File: config.mk
export PLATFORM = ihp-sg13g2
export DESIGN_NAME = mdu_sequencer_flat
export DESIGN_NICKNAME = d
export VERILOG_FILES = /design/src/rtl/mdu_pkg.sv /design/src/rtl/mdu_if.sv /design/src/rtl/mdu_iter_core.sv /design/src/rtl/mdu_sequencer.sv /design/src/flat_wrapper.sv
export SDC_FILE = /design/constraint.sdc
export NUM_CORES = 1
export LEC_CHECK = 0
export BUFFER_PORTS_ARGS = -buffer_cell sg13g2_buf_2
export CAP_MARGIN = 10
export CORE_UTILIZATION = 40
export CTS_BUF_LIST = sg13g2_buf_2
export DETAILED_ROUTE_END_ITERATION = 7
export MAX_ROUTING_LAYER = Metal4
export PLACE_DENSITY_LB_ADDON = 0.12
export SETUP_SLACK_MARGIN = 0.1
export SLEW_MARGIN = 30
export SYNTH_ARGS = -nofsm -noshare
export SYNTH_HDL_FRONTEND = slang
export SYNTH_SLANG_ARGS = --single-unit
File: constraint.sdc
create_clock -name clk -period 3.28 [get_ports clk]
set_clock_uncertainty 0.15 [all_clocks]
set_input_delay 0.492 -clock clk [delete_from_list [all_inputs] [get_ports clk]]
set_output_delay 0.492 -clock clk [all_outputs]
set_load 0.02 [all_outputs]
File: src/rtl/mdu_pkg.sv
// ============================================================================
// mdu_pkg : shared decode constants and FSM encoding for the mult/div sequencer
// Revision: 1.0
// ============================================================================
`default_nettype none

package mdu_pkg;

    localparam logic [1:0] ALUOP_RTYPE = 2'b10;

    localparam logic [5:0] FN_MFHI  = 6'h10;
    localparam logic [5:0] FN_MTHI  = 6'h11;
    localparam logic [5:0] FN_MFLO  = 6'h12;
    localparam logic [5:0] FN_MTLO  = 6'h13;
    localparam logic [5:0] FN_MULT  = 6'h18;
    localparam logic [5:0] FN_MULTU = 6'h19;
    localparam logic [5:0] FN_DIV   = 6'h1A;
    localparam logic [5:0] FN_DIVU  = 6'h1B;

    typedef enum logic [1:0] {
        ST_IDLE = 2'd0,
        ST_PREP = 2'd1,
        ST_ITER = 2'd2,
        ST_FIX  = 2'd3
    } mdu_state_t;

    function automatic logic is_muldiv(input logic [5:0] f);
        return (f == FN_MULT) || (f == FN_MULTU) || (f == FN_DIV) || (f == FN_DIVU);
    endfunction

    function automatic logic is_hilo_op(input logic [5:0] f);
        return is_muldiv(f) || (f == FN_MFHI) || (f == FN_MTHI) ||
               (f == FN_MFLO) || (f == FN_MTLO);
    endfunction

endpackage

`default_nettype wire

File: src/rtl/mdu_if.sv
// ============================================================================
// mdu_if : EX-stage request / HI-LO response bundle for the mult/div sequencer
// Revision: 1.0
// ============================================================================
`default_nettype none

interface mdu_if #(
    parameter int WIDTH = 32
);
    logic             valid;
    logic [1:0]       alu_op;
    logic [5:0]       funct;
    logic [WIDTH-1:0] rs_val;
    logic [WIDTH-1:0] rt_val;
    logic             flush;
    logic             stall;
    logic             busy;
    logic [WIDTH-1:0] hi;
    logic [WIDTH-1:0] lo;
    logic [WIDTH-1:0] mf_data;

    modport master (
        output valid, alu_op, funct, rs_val, rt_val, flush,
        input  stall, busy, hi, lo, mf_data
    );

    modport slave (
        input  valid, alu_op, funct, rs_val, rt_val, flush,
        output stall, busy, hi, lo, mf_data
    );
endinterface

`default_nettype wire

File: src/rtl/mdu_iter_core.sv
// ============================================================================
// mdu_iter_core : shift-add multiplier / restoring divider datapath with sign fix
// Revision: 1.0
// ============================================================================
`default_nettype none

module mdu_iter_core #(
    parameter int WIDTH = 32
) (
    input  wire logic             clk,
    input  wire logic             rst_n,
    input  wire logic             start,
    input  wire logic             is_div,
    input  wire logic             is_signed,
    input  wire logic [WIDTH-1:0] a,
    input  wire logic [WIDTH-1:0] b,
    input  wire logic             prep,
    input  wire logic             step,
    output logic      [WIDTH-1:0] res_hi,
    output logic      [WIDTH-1:0] res_lo
);

    logic [WIDTH-1:0] r_a, r_b, r_acc, r_q, r_m;
    logic             r_div, r_sgn, r_neg_res, r_neg_rem, r_dz;

    logic [WIDTH-1:0]   w_abs_a, w_abs_b;
    logic [WIDTH:0]     w_sum, w_shrem, w_diff;
    logic [2*WIDTH-1:0] w_prod;

    always_comb begin
        w_abs_a = (r_sgn && r_a[WIDTH-1]) ? -r_a : r_a;
        w_abs_b = (r_sgn && r_b[WIDTH-1]) ? -r_b : r_b;
        w_sum   = {1'b0, r_acc} + (r_q[0] ? {1'b0, r_m} : '0);
        w_shrem = {r_acc, r_q[WIDTH-1]};
        w_diff  = w_shrem - {1'b0, r_m};
        w_prod  = r_neg_res ? -{r_acc, r_q} : {r_acc, r_q};
    end

    always_ff @(posedge clk or negedge rst_n) begin
        if (!rst_n) begin
            r_a       <= '0;
            r_b       <= '0;
            r_acc     <= '0;
            r_q       <= '0;
            r_m       <= '0;
            r_div     <= 1'b0;
            r_sgn     <= 1'b0;
            r_neg_res <= 1'b0;
            r_neg_rem <= 1'b0;
            r_dz      <= 1'b0;
        end else if (start) begin
            r_a   <= a;
            r_b   <= b;
            r_div <= is_div;
            r_sgn <= is_signed;
        end else if (prep) begin
            r_acc     <= '0;
            r_q       <= r_div ? w_abs_a : w_abs_b;
            r_m       <= r_div ? w_abs_b : w_abs_a;
            r_neg_res <= r_sgn & (r_a[WIDTH-1] ^ r_b[WIDTH-1]);
            r_neg_rem <= r_sgn & r_a[WIDTH-1];
            r_dz      <= r_div & (r_b == '0);
        end else if (step) begin
            if (r_div) begin
                // Restoring step: keep the trial difference only if it stayed non-negative
                if (!w_diff[WIDTH]) begin
                    r_acc <= w_diff[WIDTH-1:0];
                    r_q   <= {r_q[WIDTH-2:0], 1'b1};
                end else begin
                    r_acc <= w_shrem[WIDTH-1:0];
                    r_q   <= {r_q[WIDTH-2:0], 1'b0};
                end
            end else begin
                r_acc <= w_sum[WIDTH:1];
                r_q   <= {w_sum[0], r_q[WIDTH-1:1]};
            end
        end
    end

    always_comb begin
        res_hi = w_prod[2*WIDTH-1:WIDTH];
        res_lo = w_prod[WIDTH-1:0];
        if (r_div) begin
            if (r_dz) begin
                res_hi = r_a;
                res_lo = '1;
            end else begin
                res_hi = r_neg_rem ? -r_acc : r_acc;
                res_lo = r_neg_res ? -r_q : r_q;
            end
        end
    end

endmodule

`default_nettype wire

File: src/rtl/mdu_sequencer.sv
// ============================================================================
// mdu_sequencer : EX-stage multi-cycle mult/div sequencer owning HI/LO and stall
// Revision: 1.0
// ============================================================================
`default_nettype none

module mdu_sequencer
    import mdu_pkg::*;
#(
    parameter int WIDTH = 32,
    parameter int CNT_W = 6
) (
    input wire logic clk,
    input wire logic rst_n,
    mdu_if.slave     bus
);

    mdu_state_t       r_state;
    logic [CNT_W-1:0] r_cnt;
    logic             r_busy;
    logic [WIDTH-1:0] r_hi, r_lo;

    logic             w_op_ok, w_accept, w_signed, w_is_div;
    logic [WIDTH-1:0] w_res_hi, w_res_lo;

    always_comb begin
        w_op_ok  = bus.valid && (bus.alu_op == ALUOP_RTYPE);
        w_accept = (r_state == ST_IDLE) && w_op_ok && is_muldiv(bus.funct) && !bus.flush;
        w_signed = (bus.funct == FN_MULT) || (bus.funct == FN_DIV);
        w_is_div = (bus.funct == FN_DIV) || (bus.funct == FN_DIVU);
    end

    mdu_iter_core #(
        .WIDTH (WIDTH)
    ) u_core (
        .clk       (clk),
        .rst_n     (rst_n),
        .start     (w_accept),
        .is_div    (w_is_div),
        .is_signed (w_signed),
        .a         (bus.rs_val),
        .b         (bus.rt_val),
        .prep      (r_state == ST_PREP),
        .step      (r_state == ST_ITER),
        .res_hi    (w_res_hi),
        .res_lo    (w_res_lo)
    );

    always_ff @(posedge clk or negedge rst_n) begin
        if (!rst_n) begin
            r_state <= ST_IDLE;
            r_cnt   <= '0;
            r_busy  <= 1'b0;
            r_hi    <= '0;
            r_lo    <= '0;
        end else begin
            case (r_state)
                ST_IDLE: begin
                    if (w_accept) begin
                        r_state <= ST_PREP;
                        r_busy  <= 1'b1;
                    end else if (w_op_ok && !bus.flush) begin
                        if (bus.funct == FN_MTHI) r_hi <= bus.rs_val;
                        if (bus.funct == FN_MTLO) r_lo <= bus.rs_val;
                    end
                end
                ST_PREP: begin
                    if (bus.flush) begin
                        r_state <= ST_IDLE;
                        r_busy  <= 1'b0;
                    end else begin
                        r_state <= ST_ITER;
                        r_cnt   <= CNT_W'(WIDTH - 1);
                    end
                end
                ST_ITER: begin
                    if (bus.flush) begin
                        r_state <= ST_IDLE;
                        r_busy  <= 1'b0;
                    end else if (r_cnt == '0) begin
                        r_state <= ST_FIX;
                    end else begin
                        r_cnt <= r_cnt - CNT_W'(1);
                    end
                end
                ST_FIX: begin
                    r_state <= ST_IDLE;
                    r_busy  <= 1'b0;
                    // A flush landing on the final cycle still kills the result
                    if (!bus.flush) begin
                        r_hi <= w_res_hi;
                        r_lo <= w_res_lo;
                    end
                end
                default: begin
                    r_state <= ST_IDLE;
                    r_busy  <= 1'b0;
                end
            endcase
        end
    end

    assign bus.stall   = rst_n && ((r_busy && w_op_ok && is_hilo_op(bus.funct)) || w_accept);
    assign bus.busy    = r_busy;
    assign bus.hi      = r_hi;
    assign bus.lo      = r_lo;
    assign bus.mf_data = (w_op_ok && bus.funct == FN_MFHI) ? r_hi :
                         (w_op_ok && bus.funct == FN_MFLO) ? r_lo : '0;

endmodule

`default_nettype wire

File: src/flat_wrapper.sv
// flat-port wrapper written by rule: the top's interface ports become plain ports
module mdu_sequencer_flat import mdu_pkg::*;
#(
    parameter int WIDTH = 32,
    parameter int CNT_W = 6
)
  (clk, rst_n, bus_valid, bus_alu_op, bus_funct, bus_rs_val, bus_rt_val, bus_flush, bus_stall, bus_busy, bus_hi, bus_lo, bus_mf_data);
  mdu_if #(.WIDTH(WIDTH)) bus_i ();
  input wire logic clk;
  input wire logic rst_n;
  input wire logic [$bits(bus_i.valid)-1:0] bus_valid;
  input wire logic [$bits(bus_i.alu_op)-1:0] bus_alu_op;
  input wire logic [$bits(bus_i.funct)-1:0] bus_funct;
  input wire logic [$bits(bus_i.rs_val)-1:0] bus_rs_val;
  input wire logic [$bits(bus_i.rt_val)-1:0] bus_rt_val;
  input wire logic [$bits(bus_i.flush)-1:0] bus_flush;
  output wire logic [$bits(bus_i.stall)-1:0] bus_stall;
  output wire logic [$bits(bus_i.busy)-1:0] bus_busy;
  output wire logic [$bits(bus_i.hi)-1:0] bus_hi;
  output wire logic [$bits(bus_i.lo)-1:0] bus_lo;
  output wire logic [$bits(bus_i.mf_data)-1:0] bus_mf_data;
  assign bus_i.valid = bus_valid;
  assign bus_i.alu_op = bus_alu_op;
  assign bus_i.funct = bus_funct;
  assign bus_i.rs_val = bus_rs_val;
  assign bus_i.rt_val = bus_rt_val;
  assign bus_i.flush = bus_flush;
  assign bus_stall = bus_i.stall;
  assign bus_busy = bus_i.busy;
  assign bus_hi = bus_i.hi;
  assign bus_lo = bus_i.lo;
  assign bus_mf_data = bus_i.mf_data;
  mdu_sequencer #(.WIDTH(WIDTH), .CNT_W(CNT_W)) u_core (.clk(clk), .rst_n(rst_n), .bus(bus_i));
endmodule
== After elaboration in Yosys (flattened, before gate mapping) ==
Index checks and enable logic that the tools add are counted.

* Register bits: 238
* Input bits: 76
* Word-level logic and storage cells: 131

* Reductions and logical operators: 36
* Add/subtract/negate cells: 8
* Mux-type cells: 44
* Equal/unequal tests: 23
* Bitwise gates (word level): 5

{| class="wikitable"
|+ Operators with widths
! kind !! count
|-
| 32-bit 2-to-1 mux || 28
|-
| 32-bit negator || 4
|-
| 32-bit case mux with 2 select lines || 2
|-
| 64-bit 2-to-1 mux || 1
|-
| 64-bit negator || 1
|-
| 6-bit by 5-bit == test with 1-bit output (second input constant) || 8
|-
| 32-bit by 32-bit adder with 33-bit output || 1
|-
| 33-bit by 32-bit subtractor with 33-bit output || 1
|-
| 32-bit zero test || 1
|-
| 6-bit 2-to-1 mux || 3
|-
| 1-bit logical AND || 12
|-
| 6-bit case mux with 2 select lines || 1
|-
| 1-bit logical OR || 10
|-
| 2-bit by 1-bit inequality test with 1-bit output (second input constant) || 5
|-
| 2-bit inequality test (second input constant) || 5
|-
| 5-bit AND reduction || 2
|-
| 2-bit 2-to-1 mux || 4
|-
| 2-bit case mux with 4 select lines || 1
|-
| 2-bit AND reduction || 4
|-
| 2-bit == test (second input constant) || 3
|-
| 6-bit zero test || 1
|-
| 6-bit by 1-bit subtractor with 6-bit output (second input constant) || 1
|-
| 4-bit AND reduction || 1
|-
| 2-bit nonzero test || 2
|-
| other kinds (10) || 14
|}

== Logic depth before layout (Yosys ltp) ==
* Depth in word-level cells: 11
* Depth in mapped cells: 21
* Gate-level depth less buffers: 14

== Cells and area by module ==
From an unflattened synthesis, not the netlist that was laid out.

* Cell total of the unflattened synthesis: 2,599
* Area total of the unflattened synthesis: 37,637.8 um^2

{| class="wikitable"
|+ Modules (own cells, without submodules)
! module !! area an instance (um^2) !! seq. area each (um^2) !! cells each !! times used
|-
| mdu_iter_core || 29,963.0 || 8,083.2 || 2,203 || 1
|-
| mdu_sequencer || 7,674.9 || 3,576.2 || 396 || 1
|}

== Worst setup path after synthesis ==
Ideal clock, no wire load.

* Path kind: register -> register
* Start: reg u_core.u_core.r_q[2]
* End: reg u_core.r_hi[26], in the netlist u_core.bus.hi[26]
* Stages on the path, launching flop included: 20
* Setup time: 0.126 ns
* Slack: 0.675 ns
* Path buffers: 5
* Arrival time: 2.328 ns
* Cells stage by stage: dfrbpq_1 > buf_8 > or4_1 > buf_4 > or4_1 > buf_4 > nor4_2 > and4_1 > buf_2 > nand3_1 > nor3_2 > nor2b_2 > nand3_1 > buf_4 > or2_1 > o21ai_1 > xor2_1 > nand2_1 > a22oi_1 > o21ai_1

* Cells in the longest elaborated chain, start to end: 5

{| class="wikitable"
|+ RTL lines
! element !! RTL line !! text
|-
| from (decl) || mdu_iter_core.sv:23 || <nowiki>logic [WIDTH-1:0] r_a, r_b, r_acc, r_q, r_m;</nowiki>
|-
| from (signal assigned) || mdu_iter_core.sv:58 || <nowiki>r_q <= r_div ? w_abs_a : w_abs_b;</nowiki>
|-
| from (signal assigned) || mdu_iter_core.sv:68 || <nowiki>r_q <= {r_q[WIDTH-2:0], 1'b1};</nowiki>
|-
| from (signal assigned) || mdu_iter_core.sv:71 || <nowiki>r_q <= {r_q[WIDTH-2:0], 1'b0};</nowiki>
|-
| 64-bit negator || mdu_iter_core.sv:36 || <nowiki>w_prod = r_neg_res ? -{r_acc, r_q} : {r_acc, r_q};</nowiki>
|-
| 64-bit 2-to-1 mux || mdu_iter_core.sv:36 ||
|-
| 32-bit 2-to-1 mux || mdu_iter_core.sv:83 || <nowiki>if (r_div) begin</nowiki>
|-
| 32-bit 2-to-1 mux || mdu_sequencer.sv:90 || <nowiki>if (!bus.flush) begin</nowiki>
|-
| 32-bit case mux with 2 select lines || mdu_sequencer.sv:57 || <nowiki>case (r_state)</nowiki>
|-
| to (signal assigned) || mdu_sequencer.sv:63 || <nowiki>if (bus.funct == FN_MTHI) r_hi <= bus.rs_val;</nowiki>
|-
| to (signal assigned) || mdu_sequencer.sv:91 || <nowiki>r_hi <= w_res_hi;</nowiki>
|-
| to (decl) || mdu_sequencer.sv:21 || <nowiki>logic [WIDTH-1:0] r_hi, r_lo;</nowiki>
|}

Every way passes these cells. The select of a mux whose other input is x is not followed.
A chain may end at the register's enable or synchronous reset.

== Worst setup path in the final report ==
* Start: reg u_core.u_core.r_q[3]
* End: reg u_core.r_hi[7], in the netlist u_core.bus.hi[7]

Same word-level chain as after synthesis.

==> results.yml <==
status:
  outcome: "finished with violations"
  violations: "fanout limit"
route:
  wl_metal4_mm: 4.00
  drcViolationCount: 0
  wirelength_mm: 100
  wl_metal2_mm: 52.3
  drtIter0Drc: 1268
  routed_via_density: 6.54
  ant_nets: 0
  route.metal3.wl_mm: 43.7
  vias: 20061
  first_pass_iters: 5
  wl_per_cell_um: 32.6
cts:
  clkTransAtPathRegs_ns: 0.06
  htree_levels: 4
  cts_buffers: 77
  clk_latency_ns: 0.53
  clkSinkCount: 238
  cts_buffer_depth: 3
  tritoncts: "done"
  root_buffer: "buf_2"
grt:
  grt_antenna_before_repair: 1
  globalRouteOverflowTotal: 0
  grt_pass1_wl_mm: 149
  grt_start_max_net_pins: 17
  grt_usage_pct: 15.5
  grt_pass1_vias: 20122
worst_hold_path:
  hold_end: "u_core.r_cnt[5]$_DFFE_PN0P_"
  worst_hold_path_type: "flop to flop"
  holdCritStartpoint: "u_core.r_cnt[5]$_DFFE_PN0P_"
  hold-path-cell-count: 2
sta:
  worst_slew_margin_rel_pct: 75.9
  finalSetupViolCount: 0
  finalCritPeriodShare_pct: 90.4
  drv_fanout: 1
  grt_setup_unrepaired: "no"
  setup_ws_ns: 0.315
  hold_viol_final: 0
  period_needed_ns: 2.97
  tns_ns: 0
  slew_viol_final: 0
  worst_slew_pin_slew_ns: 0.605
  clock.fmax_ghz: 0.337
setup_path:
  cp_max_fo: 8
  cp_num_cells: 16
  r2r_cells: 16
  critPathLaunchType: "flop"
  slowest_stage: "or4_1"
  slowest_delay_ns: 0.30
  path_buf_inv: 3
  crit_arrival_ns: 3.20
  reg2reg_slack_ns: 0.31
  critPathTopFamily: "simple AND/OR/NAND/NOR gates"
  worstPathRequired_ns: 3.51
  r2r_end: "u_core.bus.hi[7]$_DFFE_PN0P_"
  timing.rr.start: "u_core.u_core.r_q[3]$_DFFE_PN0P_"
  crit_path_cell_trace: "or4_1 -> or4_1 -> nor4_2 -> and4_1 -> nand3_1 -> buf_4 -> nor3_2 -> nor2b_2 -> nand3_1 -> buf_1 -> buf_1 -> o21ai_1 -> xnor2_1 -> nand2_1 -> a22oi_1 -> o21ai_1"
  timing_worst_setup_path_type: "flop to flop"
  end_kind: "flop"
power:
  combPwrFrac_pct: 32.4
  pwr-share-clk_pct: 15.4
  vdd_drop_max_v: 0.00788
  total_leakage_power_nw: 3290
  p_int_mw: 5.91
  p_sw_mw: 2.74
  swShare_pct: 31.7
  p_seq_share_pct: 52.2
  power_density_nw_per_um2: 218
die:
  die_area_um2: 113000
  die_w_um: 337
  io-pin-count: 174
  die_h_um: 337
  n_tap_cell: 0
  start_util_pct: 40.5
  coreArea_um2: 90000
  row_count: 79
layout:
  layout-drive-gt1-share_pct: 9.59
  area_growth_pct: 8.91
  stdcell_count: 3067
  nets: 3115
  layout_common_cells: "buf_1 (313), o21ai_1 (310), nand2_1 (293), buf_2 (266), dfrbpq_1 (238)"
  finalInstanceArea_um2: 39700
  fillers: 5710
  final_common_cell: "buf_1"
placement:
  dp.cells: 2885
  place_area_um2: 37600
  preCtsSetupSlack_ns: 0.285
  place_congestion: 0.638
  dp_hpwl_mm: 81.9
  portBuffers: 173
synthesis:
  yosysSeqAreaShare_pct: 32.0
  synth_cell_types: 35
  synth_nets: 2814
  netlist_area_um2: 36400
  synth-seq-cells: 238
  ys.warnings.count: 1
  synthFlopType: "dfrbpq_1"
  synthCells: 2738
  syn_avg_cell_area_um2: 13.3
run:
  drv_cap: 0
-- area by class of cell --
class                      instances  area, µm²  area share, %
clock inverter                    25        149          0.375
timing repair buffer             566       5060           12.8
multi-input combinational       2046      21500           54.1
antenna                            1       5.44         0.0137
clock buffer                      81        735           1.85
inverter                         110        599           1.51
sequential                       238      11700           29.4
-- synth_stat cells (all sizes together) (57+ instances only) --
library cell  count  area share [%]
a221oi           81             3.2
dfrbpq          238              32
a21oi           199             5.0
nor2            228             4.5
nand2b           82             2.1
a21o             57             2.0
o21ai           310             7.7
nand3            66             1.6
xor2             74             3.0
a22oi            64             1.9
xnor2           203             8.1
nand2           293             5.8
buf             344             7.4
and2             73             1.8
mux2            124             6.2
inv             110             1.6
-- cell families after synthesis --
kind of cell              after synthesis  synth area share, %
muxes                                 125                 6.28
xor gates and xnor gates              277                 11.0
buffers and inverters                 454                 9.07
and+or+nand+nor                       933                 21.8
DFF                                   238                 32.0
AOI/OAI and AO/OA                     711                 19.8
-- worst max path at each step --
| stage | end | slack, ns | startpoint |
|---|---|---|---|
| 2_1_floorplan | u_core.bus.hi[26]$_DFFE_PN0P_ | 0.68 | u_core.u_core.r_q[2]$_DFFE_PN0P_ |
| 3_3_place_gp | u_core.bus.hi[1]$_DFFE_PN0P_ | 0.33 | u_core.u_core.r_q[2]$_DFFE_PN0P_ |
| 3_5_place_dp | u_core.bus.hi[7]$_DFFE_PN0P_ | 0.28 | u_core.u_core.r_q[2]$_DFFE_PN0P_ |
| 4_1_cts | u_core.u_core.r_acc[4]$_DFFE_PN0P_ | 0.25 | u_core.u_core.r_m[0]$_DFFE_PN0P_ |
| 5_1_grt | u_core.u_core.r_q[31]$_DFFE_PN0P_ | 0.10 | u_core.u_core.r_a[1]$_DFFE_PN0P_ |
| 6_report | u_core.bus.hi[7]$_DFFE_PN0P_ | 0.31 | u_core.u_core.r_q[3]$_DFFE_PN0P_ |
-- worst min-delay path: stages, from the launching register on --
cell      delay, ns
dfrbpq_1       0.19
inv_1          0.03
a21oi_1        0.03
-- stage by stage --
stage / util [%] / hold WS (ns) / power (mW)
after global routing: 44.1 / 0.0214 / 9.09
after floorplan: - / 0.0963 / 6.55
after detailed placement: 41.8 / 0.109 / 7.28
after CTS: 43.5 / 0.00269 / 8.58
after global placement: 41.8 / 0.107 / 7.26
final: 44.1 / 0.129 / 8.65
-- flip-flops by register name (all words and copies together), names as in the netlist --
register                 flops
u_core.u_core.r_a           32
u_core.u_core.r_div          1
u_core.bus.busy              1
u_core.r_state               2
u_core.u_core.r_q           32
u_core.u_core.r_b           32
u_core.u_core.r_sgn          1
u_core.bus.lo               32
u_core.bus.hi               32
u_core.u_core.r_acc         32
u_core.u_core.r_neg_res      1
u_core.u_core.r_neg_rem      1
u_core.u_core.r_dz           1
u_core.u_core.r_m           32
u_core.r_cnt                 6
-- power by group through the flow --
stage                     logic (mW)  registers (mW)  clock network, mW
after floorplan                 2.18            4.37                  0
after global placement          2.70            4.57                  0
after detailed placement        2.71            4.57                  0
after CTS                       2.75            4.51               1.32
after global routing            3.09            4.54               1.47
final                           2.81            4.51               1.33
-- repair_timing --
action,CTS,global route
gates resized for setup,0,1
hold endpoints to repair,43,32
setup endpoints to repair,0,29
hold buffers,43,23
setup buffers,0,9
-- metal layers --
layer	GRT usage (%)	part of all wire, %	vias up
Metal1	-	-	10011
Metal2	27.6	52	9469
Metal3	18.0	44	581
Metal4	0.496	4.0	0
Metal5	-	0	-
Power figures use the tool's default switching activity.
